==> src/rtl/disp_scan_ctrl.sv <==
// Four-digit seven-segment scan controller with a double-buffered BCD value and per-slot blanking.
// Define DISP_LZ_SUPPRESS_EN to blank leading zero digits (digit 0 is always shown).
module disp_scan_ctrl #(
  parameter int TICK_DIV  = 25000,
  parameter int BLANK_CYC = 500
) (
  input  logic        clk,
  input  logic        rst,
  input  logic [15:0] bcd_in,
  input  logic        ld_req,
  output logic        ld_ack,
  output logic [3:0]  ledsel,
  output logic [3:0]  digit,
  output logic        frame_start
);

  localparam int CNT_W = (TICK_DIV > 1) ? $clog2(TICK_DIV) : 1;
  localparam logic [CNT_W-1:0] CNT_LAST  = CNT_W'(TICK_DIV - 1);
  localparam logic [CNT_W-1:0] BLANK_LIM = CNT_W'(BLANK_CYC);

  typedef enum logic {BLANK, SHOW} state_t;

  state_t           state_reg, state_next;
  logic [CNT_W-1:0] cnt_reg, cnt_next;
  logic [1:0]       idx_reg, idx_next;
  logic [15:0]      active_reg, active_next;
  logic [15:0]      pending_reg, pending_next;
  logic             pend_reg, pend_next;
  logic [3:0]       ledsel_reg, ledsel_next;
  logic [3:0]       digit_reg, digit_next;
  logic             ld_ack_reg, ld_ack_next;
  logic             frame_start_reg, frame_start_next;

  logic             slot_end;
  logic             frame_end;
  logic [3:0]       lz_hide;

  assign slot_end  = (cnt_reg == CNT_LAST);
  assign frame_end = slot_end && (idx_reg == 2'd3);

`ifdef DISP_LZ_SUPPRESS_EN
  // A digit is hidden when it and every more significant nibble are zero.
  generate
    for (genvar gi = 0; gi < 4; gi++) begin : g_lz
      if (gi == 0) begin : g_lsd
        assign lz_hide[gi] = 1'b0;
      end else begin : g_upper
        assign lz_hide[gi] = (active_next[15:4*gi] == '0);
      end
    end
  endgenerate
`else
  assign lz_hide = 4'b0000;
`endif

  always_ff @(posedge clk or negedge rst) begin
    if (!rst) begin
      state_reg       <= BLANK;
      cnt_reg         <= '0;
      idx_reg         <= 2'd0;
      active_reg      <= 16'h0000;
      pending_reg     <= 16'h0000;
      pend_reg        <= 1'b0;
      ledsel_reg      <= 4'b1111;
      digit_reg       <= 4'hF;
      ld_ack_reg      <= 1'b0;
      frame_start_reg <= 1'b0;
    end else begin
      state_reg       <= state_next;
      cnt_reg         <= cnt_next;
      idx_reg         <= idx_next;
      active_reg      <= active_next;
      pending_reg     <= pending_next;
      pend_reg        <= pend_next;
      ledsel_reg      <= ledsel_next;
      digit_reg       <= digit_next;
      ld_ack_reg      <= ld_ack_next;
      frame_start_reg <= frame_start_next;
    end
  end

  // Outputs are computed from the next (cnt, idx) so the registered values line up with them.
  always_comb begin
    cnt_next         = slot_end ? '0 : cnt_reg + CNT_W'(1);
    idx_next         = slot_end ? idx_reg + 2'd1 : idx_reg;
    pending_next     = ld_req ? bcd_in : pending_reg;
    pend_next        = frame_end ? ld_req : (pend_reg | ld_req);
    active_next      = (frame_end && pend_reg) ? pending_reg : active_reg;
    ld_ack_next      = frame_end && pend_reg;
    frame_start_next = frame_end;
    ledsel_next      = 4'b1111;
    digit_next       = 4'hF;
    state_next       = state_reg;

    case (state_reg)
      BLANK:   state_next = (cnt_next >= BLANK_LIM) ? SHOW : BLANK;
      SHOW:    state_next = (slot_end && (BLANK_LIM != '0)) ? BLANK : SHOW;
      default: state_next = BLANK;
    endcase

    if (state_next == SHOW) begin
      ledsel_next[idx_next] = 1'b0;
      digit_next            = lz_hide[idx_next] ? 4'hF : active_next[4*idx_next +: 4];
    end
  end

  assign ledsel      = ledsel_reg;
  assign digit       = digit_reg;
  assign ld_ack      = ld_ack_reg;
  assign frame_start = frame_start_reg;

endmodule

==> config.mk <==
export PLATFORM = asap7
export DESIGN_NAME = disp_scan_ctrl
export DESIGN_NICKNAME = d
export VERILOG_FILES = /design/src/rtl/disp_scan_ctrl.sv
export SDC_FILE = /design/constraint.sdc
export NUM_CORES = 1
export LEC_CHECK = 0
export BUFFER_PORTS_ARGS = -buffer_cell BUFx2_ASAP7_75t_R
export CORE_ASPECT_RATIO = 2
export CORE_MARGIN = 1
export CORE_UTILIZATION = 60
export CORNER = BC
export CTS_BUF_LIST = BUFx8_ASAP7_75t_R
export DETAILED_ROUTE_END_ITERATION = 7
export PLACE_DENSITY = 0.88
export SLEW_MARGIN = 20
export SYNTH_ARGS = -nofsm -noshare
export SYNTH_HDL_FRONTEND = slang
export SYNTH_SLANG_ARGS = --single-unit
==> constraint.sdc <==
# times in ps, capacitances in fF
create_clock -name clk -period 460 [get_ports clk]
set_input_delay 46 -clock clk [delete_from_list [all_inputs] [get_ports clk]]
set_output_delay 46 -clock clk [all_outputs]
set_load 2 [all_outputs]
==> out/qor.yml, run 1 <==
status: "complete, no violations"
io_pins: 29
m4_length_um: 71
worst_pin_slew_ps: 214
syn_area_per_cell_um2: 0.154
route.antenna.remaining_nets: 0
rows: 45
worstHoldPathCells: 2
path_class: "register to register"
rsz0062_at_grt: "false"
area_growth_pct: 17.8
yosysTopAreaCellShare_pct: 51.5
critPathLaunchType: "register"
diodes: 0
yosysUniqueCellTypes: 34
initial_utilization_pct: 61.1
viasPerCell: 5.90
crit_chain: "INVx1 -> OR4x1 -> OR5x1 -> NAND2x1 -> AO211x2 -> AO21x2"
drive_above_1_share_pct: 29.9
cp_slowest_stage_delay_ps: 63
cts_tree: "built"
max_freq_mhz: 3360
die_x_um: 8.12
grt_max_degree: 62
p_total_mw: 0.343
yosysTopAreaCell: "DFFASRHQNx1"
cp_max_fo: 11
min_path_type: "input port to register"
wl_m3_um: 393
yosysMostFrequentCell: "DFFASRHQNx1"
cap_violations: 0
cts_hold_buf: 0
cts_resized: 0
portBuffers: 28
critical_path.top_delay_family: "simple AND/OR/NAND/NOR gates"
placed_cells: 453
grt_pass1_vias: 2610
cp.depth: 6
critical_path_arrival_ps: 323
grt_pass1_wl_um: 1190
die_h_um: 14.2
drc: 0
final.min_clock_period_ps: 298
drt-pass1-iter-count: 3
reg2reg_depth: 6
core_um2: 73.5
clockBufferDepth: 2
async_flop_share_pct: 100
relSlewSlack_pct: 33.0
nNetsFinal: 393
synth_seq_cells: 61
leakagePower_nw: 25.4
crit_path_end_kind: "register"
final-hold-violation-count: 0
top_layer: "M5"
powerDensity_nw_per_um2: 6490
wl_m2_um: 221
globalRouteOverflowTotal: 0
ys.flop_type: "DFFASRHQNx1"
crit_slowest_cell: "OR5x1"
via_count: 2763
clkSlewWorstSetupHoldPaths_ps: 11
worst_clock_skew_ps: 2.08
finalCritPeriodShare_pct: 64.7
holdWs_ps: 17.6
setup_viol: 0
ys_seq_area_share_pct: 51.5
routed_wl_um: 704
cts_setup_buffers: 0
yosys_warnings: 1
detail_route.wl_per_cell_um: 1.50
clk_root_buffer_cell: "BUFx8"
cts_buffers: 9
gp_congestion: 0.531
slew_violations: 0
dr.first_iter.drc_count: 69
required_ps: 486
htreeDepth: 3
fin_tns_setup_ps: 0
peakVddDrop_v: 0.00149
cts_sinks: 61
clk_latency_ps: 40
die-area_um2: 116
final_core_util_pct: 72.0
yosys-top-cells-count: "61 x DFFASRHQNx1, 50 x INVx1, 22 x OA21x2"
detailed_place_hpwl_um: 539
synthCells: 291
path_buf_inv: 1
fin_cells: 468
synthTopCellsByArea: "DFFASRHQNx1 51%, OA21x2 5.0%, INVx1 4.9%"
synth_area_um2: 44.9
grtUsageTotal_pct: 8.26
[layout by cell type, fill, tap and decap left out, types with 2 or more instances in the layout]
| cell type | synthesis | final |
|---|---|---|
| AND3x1 | 10 | 10 |
| OAI21x1 | 3 | 3 |
| OR4x1 | 15 | 15 |
| OR3x2 | 4 | 4 |
| XNOR2x2 | 8 | 8 |
| BUFx2 | 10 | 28 |
| NOR3x1 | 4 | 4 |
| OR5x1 | 3 | 3 |
| INVx4 | 1 | 2 |
| INVx1 | 50 | 51 |
| XOR2x2 | 2 | 2 |
| DFFASRHQNx1 | 61 | 61 |
| BUFx8 | 0 | 10 |
| OA21x2 | 22 | 22 |
| OR2x2 | 3 | 3 |
| AO21x1 | 14 | 14 |
| NAND2x1 | 15 | 15 |
| AO21x2 | 4 | 4 |
| AND2x2 | 13 | 13 |
| INVx3 | 0 | 2 |
| AND4x1 | 2 | 2 |
| OR3x1 | 12 | 12 |
| NOR2x1 | 11 | 11 |
| AO31x2 | 2 | 2 |
| TIEHIx1 | 1 | 61 |
| AO211x2 | 8 | 8 |
[worst paths after layout]
kind | from | end | slack [ps]
setup / recovery | cnt_reg[3]$_DFF_PN0_ | digit[1]$_DFF_PN1_ | 162
hold / removal | bcd_in[13] | pending_reg[13]$_DFFE_PN0P_ | 18
setup reg to reg | cnt_reg[3]$_DFF_PN0_ | digit[1]$_DFF_PN1_ | 162
hold reg to reg | pend_reg$_DFF_PN0_ | pend_reg$_DFF_PN0_ | 40
max in group asynchronous | rst | ledsel[1]$_DFF_PN1_ | 332
min in group asynchronous | rst | active_reg[13]$_DFF_PN0_ | 41
[per-layer routing]
layer	global-route usage, %	up-vias
M3	17.9	173
M5	3.32	0
M7	0	-
M2	16.0	1515
M4	3.13	17
M6	0	0
M1	-	1058
[per-stage QoR]
stage / setup WS, ps / area (um^2)
finish: 162 / 52.9
global route: 155 / 52.9
CTS: 165 / 52.9
detailed placement: 167 / 50.8
global placement: 174 / 50.8
floorplan: 219 / 47.5
[kinds of logic (layout without fill, tap and decap cells)]
kind of cell	Yosys count	in the layout	share of synthesized area [%]
XOR/XNOR	11	11	3.96
other	1	61	0.0974
AND/OR/NAND/NOR	95	95	20.6
AO/OA/AOI/OAI	56	56	15.7
buffers and inverters	67	94	8.18
flip-flops	61	61	51.5
[where the power goes]
group | leakage [nW] | switching, mW | internal [mW]
sequential | 6.72 | 0.00304 | 0.140
clock | 1.73 | 0.0756 | 0.102
combinational | 16.9 | 0.0148 | 0.00818
total | 25.4 | 0.0934 | 0.250
[final cells by class]
| class | instances | area [um^2] |
|---|---|---|
| flip-flops and latches | 61 | 23.1 |
| fillers | 350 | 20.6 |
| multi-input cells | 162 | 18.1 |
| tie cells | 61 | 2.67 |
| well taps | 90 | 2.62 |
| inverters | 51 | 2.27 |
| repair buffers | 28 | 2.04 |
| clock buffers | 10 | 1.75 |
| clock inverters | 5 | 0.335 |
Note: power is estimated with default switching activity, not from simulation.
==> run 2: changes to the inputs <==
- clock period: 460 -> 279 ps (I/O delays scaled with it)
==> run 2 against run 1 <==
  * Critical path depth unchanged
  * Largest power group unchanged
  * Global-route usage hardly changed
  * Final cell count up 3.2%
  * Routed wire length is 0.99% lower
  * First-iteration DRC count decreased by 58%
  * Critical path type unchanged
  * Sequential power grew 64%
  * Maximum frequency is 17% higher
==> out/qor.yml, run 2 (synthesized netlist as in run 1, its figures left out) <==
status: "complete, no violations"  # unchanged
die-area_um2: 116  # unchanged
cp_slowest_stage_delay_ps: 59  # was 63 ps
final.min_clock_period_ps: 253  # was 298 ps
slew_violations: 0  # unchanged
area_growth_pct: 20.5  # was 17.8%
detail_route.wl_per_cell_um: 1.44  # was 1.50 um
portBuffers: 28  # unchanged
nFillCells: 307  # was 350
rsz0062_at_grt: "false"  # unchanged
grt_pass1_wl_um: 1200  # was 1190 um
core_um2: 73.5  # unchanged
crit_slowest_cell: "DFFASRHQNx1"  # was OR5x1
cap_violations: 0  # unchanged
clkSlewWorstSetupHoldPaths_ps: 11  # about the same
path_class: "register to register"  # unchanged
drive_above_1_share_pct: 32.8  # was 29.9%
critical_path_arrival_ps: 279  # was 323 ps
r2r-end: "ledsel[1]$_DFF_PN1_"  # was digit[1]$_DFF_PN1_
leakagePower_nw: 26.7  # was 25.4 nW
r2r-start: "cnt_reg[1]$_DFF_PN0_"  # was cnt_reg[3]$_DFF_PN0_
seqCellArea_um2: 23.1  # unchanged
die_x_um: 8.12  # unchanged
clk_root_buffer_cell: "BUFx8"  # unchanged
path_buf_inv: 0  # was 1
worst_clock_skew_ps: 2.20  # was 2.08 ps
drc: 0  # unchanged
placed_area_um2: 51.4  # was 50.8 um^2
r2r_slack_ps: 26  # was 162 ps
io_pins: 29  # unchanged
worst_pin_slew_ps: 149  # was 214 ps
gp_congestion: 0.508  # was 0.531
grt_max_degree: 43  # was 62
drt-pass1-iter-count: 3  # unchanged
pre_cts_slack_ps: 30.1  # was 167 ps
p_total_mw: 0.577  # was 0.343 mW
diodes: 0  # unchanged
dr.first_iter.drc_count: 29  # was 69
required_ps: 304  # was 486 ps
globalRouteOverflowTotal: 0  # unchanged
cp_max_fo: 9  # was 11
powerDensity_nw_per_um2: 10700  # was 6490 nW/um^2
fin_tns_setup_ps: 0  # unchanged
max_freq_mhz: 3950  # was 3360 MHz
grtUsageTotal_pct: 8.23  # was 8.26%
stdcell_area_um2: 54.1  # was 52.9 um^2
min_path_type: "input port to register"  # unchanged
route.antenna.remaining_nets: 0  # unchanged
peakVddDrop_v: 0.00278  # was 0.00149 V
clockBufferDepth: 2  # unchanged
final-hold-violation-count: 0  # unchanged
clk_latency_ps: 40  # about the same
via_count: 2762  # was 2763
reg2reg_depth: 6  # unchanged
setup_viol: 0  # unchanged
initial_utilization_pct: 61.1  # unchanged
holdWs_ps: 2.27  # was 17.6 ps
holdPathEnd: "pending_reg[0]$_DFFE_PN0P_"  # was pending_reg[13]$_DFFE_PN0P_
cts_tree: "built"  # unchanged
rows: 45  # unchanged
final_core_util_pct: 73.7  # was 72.0%
cts_sinks: 61  # unchanged
crit_chain: "OR5x1 -> OR3x1 -> OR4x1 -> OAI22x1 -> AO31x2 -> OR3x2"  # was INVx1 -> OR4x1 -> OR5x1 -> NAND2x1 -> AO211x2 -> AO21x2
cts_setup_buffers: 0  # unchanged
critPathLaunchType: "register"  # unchanged
detailed_place_hpwl_um: 529  # was 539 um
placed_cells: 460  # was 453
critical_path.top_delay_family: "simple AND/OR/NAND/NOR gates"  # unchanged
htreeDepth: 3  # unchanged
multiInputGateArea_um2: 18.1  # unchanged
nNetsFinal: 407  # was 393
min_from: "bcd_in[0]"  # was bcd_in[13]
final.setup.worst_slack_ps: 25.7  # was 162 ps
cts_buffers: 9  # unchanged
relSlewSlack_pct: 53.5  # was 33.0%
viasPerCell: 5.72  # was 5.90
grt_pass1_vias: 2674  # was 2610
routed_wl_um: 697  # was 704 um
fin_cells: 483  # was 468
crit_path_end_kind: "register"  # unchanged
cp.depth: 6  # unchanged
die_h_um: 14.2  # unchanged
final_cell_mix: "61 x DFFASRHQNx1, 61 x TIEHIx1, 50 x INVx1"  # was 61 x DFFASRHQNx1, 61 x TIEHIx1, 51 x INVx1
finalCritPeriodShare_pct: 90.8  # was 64.7%
worstHoldPathCells: 2  # unchanged
## run 2: changes by cell type in the layout (fill, tap and decap cells not counted), sizes merged
cell	previous run	this run
BUF	38	52
INV	56	57
## run 2: metal layers
| layer | global-route usage (%) | wire length, um |
|---|---|---|
| M6 | 0 | 0 |
| M4 | 2.98 | 64 |
| M7 | 0 | 0 |
| M5 | 3.09 | 18 |
| M3 | 18.0 | 385 |
| M2 | 16.1 | 229 |
## run 2: layout make-up
class / instances / area share (%)
Sequential cell: 61 / 42.7
Clock inverter: 6 / 0.835
Inverter: 51 / 4.20
Tie cell: 61 / 4.93
Clock buffer: 10 / 3.23
Tap cell: 90 / 4.85
Timing Repair Buffer: 42 / 5.84
Multi-Input combinational cell: 162 / 33.4
## run 2: report_power, final
part | total, mW | internal, mW | switching (mW) | leakage (nW)
clock | 0.302 | 0.171 | 0.130 | 1.83
sequential | 0.235 | 0.230 | 0.00495 | 6.72
combinational | 0.0407 | 0.0155 | 0.0252 | 18.1
total | 0.577 | 0.417 | 0.161 | 26.7
## run 2: how the worst max path moves through the flow
stage,start,end,slack [ps]
floorplan,cnt_reg[0]$_DFF_PN0_,ledsel[2]$_DFF_PN1_,38
global route,cnt_reg[1]$_DFF_PN0_,digit[0]$_DFF_PN1_,20
finish,cnt_reg[1]$_DFF_PN0_,ledsel[1]$_DFF_PN1_,26
detailed placement,cnt_reg[1]$_DFF_PN0_,ledsel[1]$_DFF_PN1_,30
global placement,cnt_reg[1]$_DFF_PN0_,digit[1]$_DFF_PN1_,34
CTS,cnt_reg[1]$_DFF_PN0_,ledsel[1]$_DFF_PN1_,28
## run 2: timing repair
| item | in CTS | in global routing |
|---|---|---|
| hold buffers | 7 | 0 |
| resized for setup | 0 | 0 |
| endpoints found under the hold margin | 7 | 0 |
==> run 3: changes to the inputs <==
- CORE_ASPECT_RATIO: 2 -> 0.9
- CORE_MARGIN: 1 -> not set
==> run 3 against run 2 <==
  * Sequential cell count did not move
  * Critical path depth stayed put
  * Via count is 1.4% higher
  * Maximum frequency increased by 1.7%
  * Largest cell class unchanged
  * Sequential power about the same
  * Design area shrank 1.5%
==> out/qor.yml, run 3 (synthesized netlist as in run 1, its figures left out) <==
die_h_um: 10.2  # was 14.2 um
drive_above_1_share_pct: 33.0  # was 32.8%
clk_latency_ps: 40  # about the same
grt_pass1_wl_um: 1150  # was 1200 um
stdcell_area_um2: 53.3  # was 54.1 um^2
cap_violations: 0  # unchanged
p_total_mw: 0.578  # was 0.577 mW
swShare_pct: 27.8  # about the same
diodes: 0  # unchanged
cts_tree: "built"  # unchanged
peakVddDrop_v: 0.00418  # was 0.00278 V
viasPerCell: 6.17  # was 5.72
route.antenna.remaining_nets: 0  # unchanged
cts_hold_buf: 7  # unchanged
path_class: "register to register"  # unchanged
placed_area_um2: 50.6  # was 51.4 um^2
gp_congestion: 0.582  # was 0.508
final.min_clock_period_ps: 249  # was 253 ps
die_x_um: 11.1  # was 8.12 um
portBuffers: 28  # unchanged
finalCritPeriodShare_pct: 89.3  # was 90.8%
grt_max_degree: 43  # unchanged
io_pins: 29  # unchanged
area_growth_pct: 18.8  # was 20.5%
clkSlewWorstSetupHoldPaths_ps: 11  # about the same
initial_utilization_pct: 61.1  # unchanged
relSlewSlack_pct: 55.0  # was 53.5%
placed_cells: 431  # was 460
pwr-share-clk_pct: 52.4  # was 52.3%
detail_route.wl_per_cell_um: 1.50  # was 1.44 um
detailed_place_hpwl_um: 512  # was 529 um
worst_clock_skew_ps: 2.30  # was 2.20 ps
drt-pass1-iter-count: 4  # was 3
holdWs_ps: 2.34  # was 2.27 ps
leakagePower_nw: 26.8  # was 26.7 nW
cts_setup_buffers: 0  # unchanged
die-area_um2: 114  # was 116 um^2
fin_tns_setup_ps: 0  # unchanged
cp_max_fo: 9  # unchanged
nNetsFinal: 408  # was 407
cts_resized: 0  # unchanged
grtUsageTotal_pct: 8.11  # was 8.23%
final_core_util_pct: 72.6  # was 73.7%
cts_buffers: 9  # unchanged
setup_viol: 0  # unchanged
final.setup.worst_slack_ps: 29.9  # was 25.7 ps
clk_root_buffer_cell: "BUFx8"  # unchanged
clockBufferDepth: 2  # unchanged
powerDensity_nw_per_um2: 10800  # was 10700 nW/um^2
routed_wl_um: 681  # was 697 um
critPathLaunchType: "register"  # unchanged
min_path_type: "input port to register"  # unchanged
rows: 30  # was 45
combPwrFrac_pct: 7.0  # was 7.1%
critical_path_arrival_ps: 275  # was 279 ps
dr.first_iter.drc_count: 57  # was 29
via_count: 2801  # was 2762
crit_path_end_kind: "register"  # unchanged
internal-power_mw: 0.417  # about the same
globalRouteOverflowTotal: 0  # unchanged
drc: 0  # unchanged
core_um2: 73.5  # unchanged
status: "complete, no violations"  # unchanged
final_cell_mix: "61 x DFFASRHQNx1, 61 x TIEHIx1, 50 x INVx1"  # unchanged
rsz0062_at_grt: "false"  # unchanged
pre_cts_slack_ps: 32.4  # was 30.1 ps
cts_sinks: 61  # unchanged
worst_pin_slew_ps: 144  # was 149 ps
final-hold-violation-count: 0  # unchanged
fin_cells: 454  # was 483
p_sw_mw: 0.161  # about the same
grt_pass1_vias: 2543  # was 2674
p_seq_share_pct: 40.6  # was 40.7%
max_freq_mhz: 4010  # was 3950 MHz
slew_violations: 0  # unchanged
required_ps: 305  # was 304 ps
htreeDepth: 3  # unchanged
[run 3: cell count changes in the layout (fill, tap and decap cells not counted), sizes merged]
cell / delta
BUF: +1
[run 3: metal layers]
layer  wire [um]  track usage [%]
M7             0                0
M6             0                0
M5            19             3.43
M4            94             2.99
M3           322             15.4
M2           244             18.3
[run 3: worst paths after layout]
kind,slack (ps),depth (start not counted),start,end
max,30,6,cnt_reg[3]$_DFF_PN0_,ledsel[0]$_DFF_PN1_
min,2,2,bcd_in[15],pending_reg[15]$_DFFE_PN0P_
max reg2reg,30,6,cnt_reg[3]$_DFF_PN0_,ledsel[0]$_DFF_PN1_
min reg2reg,37,0,cnt_reg[0]$_DFF_PN0_,cnt_reg[0]$_DFF_PN0_
max in group asynchronous,183,2,rst,active_reg[15]$_DFF_PN0_
min in group asynchronous,14,1,rst,cnt_reg[11]$_DFF_PN0_
[run 3: area by class of cell]
| class | count | area [um^2] |
|---|---|---|
| clock buffer | 10 | 1.75 |
| clock inverter | 6 | 0.452 |
| fill | 341 | 20.1 |
| inverter | 51 | 2.27 |
| multi-input combinational | 162 | 18.1 |
| sequential | 61 | 23.1 |
| tap | 60 | 1.75 |
| tie | 61 | 2.67 |
| timing repair buffer | 43 | 3.25 |
[run 3: power by group through the flow]
stage	Combinational, mW	Sequential [mW]	Clock, mW
3_3_place_gp	0.0374	0.240	0
5_1_grt	0.0431	0.235	0.315
6_report	0.0405	0.235	0.303
4_1_cts	0.0401	0.235	0.304
2_1_floorplan	0.0247	0.239	0
3_5_place_dp	0.0379	0.240	0
[run 3: worst max-delay path, stage by stage (launching register included)]
cell         delay [ps]
DFFASRHQNx1          57
OR5x1                46
OR3x1                39
OR4x1                36
OAI22x1              13
AO31x2               26
OR3x2                17
